$ cat config.mk
export PLATFORM = ihp-sg13g2
export DESIGN_NAME = mips_fetch_stage_flat
export DESIGN_NICKNAME = d
export VERILOG_FILES = /design/src/rtl/mips_fetch_if.sv /design/src/rtl/mips_fetch_stage.sv /design/src/flat_wrapper.sv
export SDC_FILE = /design/constraint.sdc
export NUM_CORES = 1
export LEC_CHECK = 0
export ABC_AREA = 1
export BUFFER_PORTS_ARGS = -buffer_cell sg13g2_buf_4
export CAP_MARGIN = 20
export CORE_MARGIN = 30
export CORE_UTILIZATION = 57
export CTS_CLUSTER_DIAMETER = 120
export CTS_CLUSTER_SIZE = 6
export DETAILED_ROUTE_END_ITERATION = 6
export PLACE_DENSITY = 0.86
export REMOVE_ABC_BUFFERS = 1
export SYNTH_ARGS = -nofsm -noshare
export SYNTH_HDL_FRONTEND = slang
export SYNTH_SLANG_ARGS = --single-unit
export TNS_END_PERCENT = 100
$ cat constraint.sdc
create_clock -name CLK_pi -period 3.11 [get_ports CLK_pi]
set_input_delay 0.1555 -clock CLK_pi [delete_from_list [all_inputs] [get_ports CLK_pi]]
set_output_delay 0.1555 -clock CLK_pi [all_outputs]
set_load 0.01 [all_outputs]
$ cat src/rtl/mips_fetch_if.sv
// Fetch-stage bundle: decode-side control, program-load port and IF/ID outputs.
// master drives stall/branch/load and observes the stage; slave is the stage itself.
interface mips_fetch_if #(
    parameter int unsigned NUM_INSTRUCTIONS = 32
);
    localparam int unsigned AW = $clog2(NUM_INSTRUCTIONS);

    logic          STALL_pi;
    logic          BRANCH_TAKEN_pi;
    logic [31:0]   BRANCH_TARGET_pi;
    logic          IMEM_WE_pi;
    logic [AW-1:0] IMEM_WADDR_pi;
    logic [31:0]   IMEM_WDATA_pi;
    logic [31:0]   PC_po;
    logic [31:0]   IFID_INSTR_po;
    logic [31:0]   IFID_PC4_po;
    logic          IFID_VALID_po;
    logic          HALT_po;

    modport master (
        output STALL_pi, BRANCH_TAKEN_pi, BRANCH_TARGET_pi,
        output IMEM_WE_pi, IMEM_WADDR_pi, IMEM_WDATA_pi,
        input  PC_po, IFID_INSTR_po, IFID_PC4_po, IFID_VALID_po, HALT_po
    );

    modport slave (
        input  STALL_pi, BRANCH_TAKEN_pi, BRANCH_TARGET_pi,
        input  IMEM_WE_pi, IMEM_WADDR_pi, IMEM_WDATA_pi,
        output PC_po, IFID_INSTR_po, IFID_PC4_po, IFID_VALID_po, HALT_po
    );
endinterface

$ cat src/rtl/mips_fetch_stage.sv
// MIPS instruction fetch: PC, instruction memory and the IF/ID register.
// Sticky halt once the PC walks past the loaded program.
module mips_fetch_stage #(
    parameter int unsigned NUM_INSTRUCTIONS = 32,
    parameter logic [31:0] RESET_PC         = 32'h0000_0000
) (
    input logic        CLK_pi,
    input logic        CPU_RESET_pi,
    mips_fetch_if.slave fetch
);
    localparam int unsigned AW = $clog2(NUM_INSTRUCTIONS);

    logic [31:0] mem [NUM_INSTRUCTIONS];

    logic [31:0] pc_q, pc_d;
    logic [31:0] instr_q, instr_d;
    logic [31:0] pc4_q, pc4_d;
    logic        valid_q, valid_d;
    logic        halt_q, halt_d;

    logic        in_range;
    logic [31:0] fetch_word;

    assign in_range   = {2'b00, pc_q[31:2]} < 32'(NUM_INSTRUCTIONS);
    assign fetch_word = in_range ? mem[pc_q[AW+1:2]] : 32'h0;

    // Program load is independent of reset/halt; the read above sees the pre-edge word.
    always_ff @(posedge CLK_pi) begin
        if (fetch.IMEM_WE_pi && (32'(fetch.IMEM_WADDR_pi) < NUM_INSTRUCTIONS)) begin
            mem[fetch.IMEM_WADDR_pi] <= fetch.IMEM_WDATA_pi;
        end
    end

    always_comb begin
        pc_d    = pc_q;
        instr_d = instr_q;
        pc4_d   = pc4_q;
        valid_d = valid_q;
        halt_d  = halt_q;
        if (!halt_q) begin
            if (fetch.BRANCH_TAKEN_pi) begin
                pc_d    = {fetch.BRANCH_TARGET_pi[31:2], 2'b00};
                instr_d = 32'h0;
                pc4_d   = 32'h0;
                valid_d = 1'b0;
            end else if (!fetch.STALL_pi) begin
                if (in_range) begin
                    instr_d = fetch_word;
                    pc4_d   = pc_q + 32'd4;
                    valid_d = 1'b1;
                    pc_d    = pc_q + 32'd4;
                end else begin
                    instr_d = 32'h0;
                    pc4_d   = 32'h0;
                    valid_d = 1'b0;
                    halt_d  = 1'b1;
                end
            end
        end
    end

    always_ff @(posedge CLK_pi) begin
        if (CPU_RESET_pi) begin
            pc_q    <= RESET_PC;
            instr_q <= 32'h0;
            pc4_q   <= 32'h0;
            valid_q <= 1'b0;
            halt_q  <= 1'b0;
        end else begin
            pc_q    <= pc_d;
            instr_q <= instr_d;
            pc4_q   <= pc4_d;
            valid_q <= valid_d;
            halt_q  <= halt_d;
        end
    end

    assign fetch.PC_po         = pc_q;
    assign fetch.IFID_INSTR_po = instr_q;
    assign fetch.IFID_PC4_po   = pc4_q;
    assign fetch.IFID_VALID_po = valid_q;
    assign fetch.HALT_po       = halt_q;
endmodule

$ cat src/flat_wrapper.sv
// flat-port wrapper written by rule: the top's interface ports become plain ports
module mips_fetch_stage_flat 
#(
    parameter int unsigned NUM_INSTRUCTIONS = 32,
    parameter logic [31:0] RESET_PC         = 32'h0000_0000
)
  (CLK_pi, CPU_RESET_pi, fetch_STALL_pi, fetch_BRANCH_TAKEN_pi, fetch_BRANCH_TARGET_pi, fetch_IMEM_WE_pi, fetch_IMEM_WADDR_pi, fetch_IMEM_WDATA_pi, fetch_PC_po, fetch_IFID_INSTR_po, fetch_IFID_PC4_po, fetch_IFID_VALID_po, fetch_HALT_po);
  mips_fetch_if #(.NUM_INSTRUCTIONS(NUM_INSTRUCTIONS)) fetch_i ();
  input logic CLK_pi;
  input logic CPU_RESET_pi;
  input wire logic [$bits(fetch_i.STALL_pi)-1:0] fetch_STALL_pi;
  input wire logic [$bits(fetch_i.BRANCH_TAKEN_pi)-1:0] fetch_BRANCH_TAKEN_pi;
  input wire logic [$bits(fetch_i.BRANCH_TARGET_pi)-1:0] fetch_BRANCH_TARGET_pi;
  input wire logic [$bits(fetch_i.IMEM_WE_pi)-1:0] fetch_IMEM_WE_pi;
  input wire logic [$bits(fetch_i.IMEM_WADDR_pi)-1:0] fetch_IMEM_WADDR_pi;
  input wire logic [$bits(fetch_i.IMEM_WDATA_pi)-1:0] fetch_IMEM_WDATA_pi;
  output wire logic [$bits(fetch_i.PC_po)-1:0] fetch_PC_po;
  output wire logic [$bits(fetch_i.IFID_INSTR_po)-1:0] fetch_IFID_INSTR_po;
  output wire logic [$bits(fetch_i.IFID_PC4_po)-1:0] fetch_IFID_PC4_po;
  output wire logic [$bits(fetch_i.IFID_VALID_po)-1:0] fetch_IFID_VALID_po;
  output wire logic [$bits(fetch_i.HALT_po)-1:0] fetch_HALT_po;
  assign fetch_i.STALL_pi = fetch_STALL_pi;
  assign fetch_i.BRANCH_TAKEN_pi = fetch_BRANCH_TAKEN_pi;
  assign fetch_i.BRANCH_TARGET_pi = fetch_BRANCH_TARGET_pi;
  assign fetch_i.IMEM_WE_pi = fetch_IMEM_WE_pi;
  assign fetch_i.IMEM_WADDR_pi = fetch_IMEM_WADDR_pi;
  assign fetch_i.IMEM_WDATA_pi = fetch_IMEM_WDATA_pi;
  assign fetch_PC_po = fetch_i.PC_po;
  assign fetch_IFID_INSTR_po = fetch_i.IFID_INSTR_po;
  assign fetch_IFID_PC4_po = fetch_i.IFID_PC4_po;
  assign fetch_IFID_VALID_po = fetch_i.IFID_VALID_po;
  assign fetch_HALT_po = fetch_i.HALT_po;
  mips_fetch_stage #(.NUM_INSTRUCTIONS(NUM_INSTRUCTIONS), .RESET_PC(RESET_PC)) u_core (.CLK_pi(CLK_pi), .CPU_RESET_pi(CPU_RESET_pi), .fetch(fetch_i));
endmodule
### Word-level counts from Yosys, hierarchy flattened

Memory sizes are Yosys's and may differ from the RTL's. A register that Yosys moved wholly into a read port is not among the register bits.
Cells that the tools add are included.

| cells by class | value |
|---|---|
| eq/ne operators | 1 |
| magnitude comparators | 1 |
| add/subtract/negate cells | 1 |
| multiplexer cells | 20 |
| bitwise operators | 1 |
| reductions and logical operators | 3 |

Operators by type and width:

| operator | number |
|---|---|
| 32-bit two-way mux | 9 |
| 32-bit by 3-bit adder with 32-bit output (second input constant) | 1 |
| 30-bit by 6-bit < comparator with 1-bit output (second input constant) | 1 |
| 5-bit two-way mux | 2 |
| 1-bit two-way mux | 9 |
| 3-bit AND reduction | 1 |
| 2-bit by 1-bit != test with 1-bit output (second input constant) | 1 |
| 2-bit AND reduction | 1 |
| 2-bit nonzero test | 1 |
| 1-bit inverter | 1 |

| storage, ports and cells | value |
|---|---|
| word-level logic and storage cells | 33 |
| memories kept | 1 |
| bits in writable memories | 1024 |
| flip-flop bits (word level) | 98 |
| bits of input ports | 74 |
| output and inout bits | 98 |

Memory list:

| name | depth | bits a word | rd ports | clocked after Yosys merged registers in | write ports | line | source |
|---|---|---|---|---|---|---|---|
| u_core.mem | 32 | 32 | 1 | 1 | 1 | mips_fetch_stage.sv:13 | `logic [31:0] mem [NUM_INSTRUCTIONS];` |

### Depth between registers and ports, before layout

| depth | value |
|---|---|
| word-level depth | 6 |
| gate-level depth with buffers | 17 |
| depth with buffers taken out | 14 |

### Worst setup path after synthesis

OpenSTA, ideal clock, no wires.

| path | value |
|---|---|
| kind | register to register |
| from | register u_core.pc_q[2], in the netlist u_core.fetch.PC_po[2] |
| to | register u_core.pc_q[30], in the netlist u_core.fetch.PC_po[30] |
| setup time | 126 ps |
| cell stages (with the launch flop) | 16 |
| path buffers | 3 |
| data required time | 2984 ps |
| path slack | 1339 ps |
| arrival time | 1645 ps |
| path through | dfrbpq_1 > buf_8 > nand2_2 > nor3_2 > nand4_1 > nor3_2 > nand4_1 > nor3_2 > nand4_1 > buf_4 > nor3_2 > buf_8 > nand2_2 > xnor2_1 > o21ai_1 > a21oi_1 |

| on the way | value |
|---|---|
| word-level cells in the longest chain between the ends | 4 |
| elaborated cells on any way between the ends | 7 |
| those cells by class | 1 x add/sub; 1 x order compare; 3 x mux; 2 x reduce/logical |

RTL lines:

| what | line | source |
|---|---|---|
| start, declared | mips_fetch_stage.sv:15 | `logic [31:0] pc_q, pc_d;` |
| start signal, assigned | mips_fetch_stage.sv:70 | `pc_q <= pc_d;` |
| 32-bit by 3-bit adder with 32-bit output | mips_fetch_stage.sv:51 | `pc_d = pc_q + 32'd4;` |
| 32-bit two-way mux | mips_fetch_stage.sv:47 | `if (in_range) begin` |
| 32-bit two-way mux | mips_fetch_stage.sv:46 | `end else if (!fetch.STALL_pi) begin` |
| 32-bit two-way mux | mips_fetch_stage.sv:41 | `if (fetch.BRANCH_TAKEN_pi) begin` |

Several ways; a longest one is shown, not always the timed one. The select of a mux whose other input is x is not followed.
A chain may end at the register's enable or synchronous reset.

### Final worst setup path

| path | value |
|---|---|
| from | register u_core.pc_q[2], in the netlist u_core.fetch.PC_po[2] |
| to | register u_core.pc_q[27], in the netlist u_core.fetch.PC_po[27] |

Same word-level chain as after synthesis.

==> flow_summary.toml <==
[routing]
vias_per_cell = 6.39
wl_metal3_um = 100000
dr_total_vias = 50800
wl_metal4_um = 23200
wl_um = 237000
drc_errors = 0
wl_per_cell_um = 29.8
first_pass_iters = 5
detail-route-antenna-nets = 0
drt_iter0_drc = 4451
wl_metal2_um = 113000

[pwr]
power.total_mw = 44.0
peakVddDrop_uv = 12000
power_leakage_nw = 3950
p_per_area_nw_per_um2 = 370

[layout]
multi_input_comb_area_um2 = 34800
area_delta_synth_final_pct = 24.9
final_area_um2 = 119000
fill_cells = 6738
num_antenna_cells = 0
fin_util_pct = 71.4
drive_gt1_share_pct = 5.54
nets = 8009
area.sequential_um2 = 53800

[global_routing]
grt.overflow.total = 0
grt_usage_pct = 13.4
antenna_found_initial = 0
grt_first_pass_wirelength_um = 355000
grt_max_degree = 17
grt_pass1_vias = 47700

[timing]
slew_viol_final = 0
rsz0062_at_grt = "no"
period_minus_slack_ps = 2690
drv_fanout = 1
hold_viol_final = 0
fmax_ghz = 0.371
fin_ws_ps = 415
setup-violations-final = 0
finClkSkew_ps = 10.3
slew_headroom_pct = 73.6
tightestPinTransition_ps = 662
fin_crit_sh_pct = 86.6

[worst_setup_path]
timing.rr.end = "u_core.fetch.PC_po[27]"
endpoint = "u_core.fetch.PC_po[27]"
cp.arrival_ps = 2990
crit_fanout = 8
worstSetupStartpointType = "register"
ff2ff_path_depth = 14
timing.rr.start = "u_core.fetch.PC_po[2]"
cp-end-kind = "register"
r2r_slack_ps = 420
critPathRequiredTime_ps = 3410
worstSetupStartpoint = "u_core.fetch.PC_po[2]"
crit_type = "register to register"

[place]
globalplace.congestion = 0.538
dpl_worst_slack_ps = 762
io_buffers = 141
hpwl_um = 164000
placed_cell_area_um2 = 107000

[clock_network]
clk_latency_ps = 420
cts_buffers = 233
cts_root_buf = "buf_16"
clockBufferDepth = 4
cts_resized = 0
clock-sinks = 1099
clk_pin_slew_worst_paths_ps = 20
cts_max_level = 5
cts_tree = "built"

[synth]
syn_area_per_cell_um2 = 15.5
ys_seq_area_share_pct = 56.5
synth_cell_types = 34
ys.flop_type = "dfrbpq_1"
yosys.area.top_type = "dfrbpq_1"
syn_inst = 6162
synth.yosys.warnings = 1
yosys_register_bits = 1099
netlist_area_um2 = 95200
synth_most_common_cell = "o21ai_1"
yosys-top-cells-count = "o21ai_1, nand2_1, dfrbpq_1"
yosys.area.top_type_share_pct = 56.5
synth_area_leaders = "dfrbpq_1, o21ai_1, nand2_1"

[floorplanning]
start_util_pct = 57.2
die_width_um = 469
io_pins = 172
fp.dieH_um = 469
tap_cells = 0
die_area_um2 = 220000
core_area_um2 = 167000
fp-row-count = 108

[job]
cap_violations = 0

[worst_hold_path]
hp-start = "fetch_IMEM_WDATA_pi[23]"
hp-class = "input port to register"

[outcome]
outcome = "finished, violations left"
violations = "fanout limit"
## layer usage
metal	share of wire [%]	track usage, %
Metal2	48	33.1
Metal5	0.22	0.0168
Metal4	9.8	1.41
Metal3	42	20.5
## flip-flops by register name, indices dropped and copies added, names as in the netlist, named ones only
register	flops
u_core.fetch.HALT_po	1
u_core.fetch.IFID_INSTR_po	32
u_core.fetch.IFID_PC4_po	6
u_core.fetch.IFID_VALID_po	1
u_core.fetch.PC_po	30
u_core.mem	1024
## cells by family (layout without fill, tap and decap cells)
kind of cell,after synthesis,after routing,share of synthesized area [%]
other,2,1127,0.0152
muxes,2,2,0.0381
xor gates and xnor gates,10,10,0.152
AOI/OAI and AO/OA,1809,1809,17.3
buffers and inverters,990,1646,6.92
and+or+nand+nor,2250,2250,19.1
DFF,1099,1099,56.5
## critical path: stages (launching register included)
cell and delay [ps]:
dfrbpq_1 240, nand2_2 90, nor3_2 160, nand4_1 210, nor3_2 120, nand4_1 160, nor3_2 150, nand4_1 310
nor3_2 370, inv_4 70, o21ai_1 100, nand3_1 110, nand2b_2 50, a21oi_2 50, dlygate4sd3_1 380
## power by group
group | total, mW | switching [mW] | internal, mW
clock | 16.2 | 4.90 | 11.2
combinational | 4.50 | 2.82 | 1.68
sequential | 23.3 | 0.936 | 22.4
## worst min-delay path by stage
| stage | endpoint | slack, ps | depth (start not counted) |
|---|---|---|---|
| floorplan | u_core.fetch.PC_po[27] | 210 | 1 |
| global placement | u_core.mem[20][27] | 270 | 2 |
| detailed placement | u_core.mem[11][29] | 280 | 2 |
| CTS | u_core.mem[9][15] | 2 | 3 |
| global route | u_core.mem[6][11] | 3 | 3 |
| finish | u_core.mem[9][23] | 70 | 3 |
## placed cells by master, fill, tap and decap left out, drive strengths merged
cell type / n
a221oi: 1
xnor2: 8
a21oi: 376
dlygate4sd3: 56
o21ai: 1422
nor4: 5
a22oi: 3
nor2b: 1
and2: 3
tiehi: 1099
nand3: 594
buf: 1224
nand3b: 1
xor2: 2
nand4: 5
nand2b: 285
or2: 1
nor2: 163
a21o: 7
and3: 1
nor3: 60
dfrbpq: 1099
tielo: 28
nand2: 1131
mux2: 2
inv: 366
## what timing repair did
action	in CTS	in global routing
setup buffers	0	0
endpoints found under the hold margin	105	3
hold buffers	55	1
## per-stage QoR
step           hold slack [ps]  setup TNS, ps  cells
3_3_place_gp               274              0   7644
5_1_grt                   3.25              0   7943
2_1_floorplan              205        -374180   6661
4_1_cts                   2.03              0   7942
3_5_place_dp               279              0   7644
6_report                  71.2              0   7943
## cell type report
| class | count | area share, % |
|---|---|---|
| Clock buffer | 241 | 9.19 |
| Tie cell | 1127 | 6.88 |
| Inverter | 364 | 1.67 |
| Multi-Input combinational cell | 4071 | 29.2 |
| Clock inverter | 2 | 0.0137 |
| Timing Repair Buffer | 1039 | 7.75 |
| Sequential cell | 1099 | 45.3 |
Note: power is estimated with default switching activity, not from simulation.
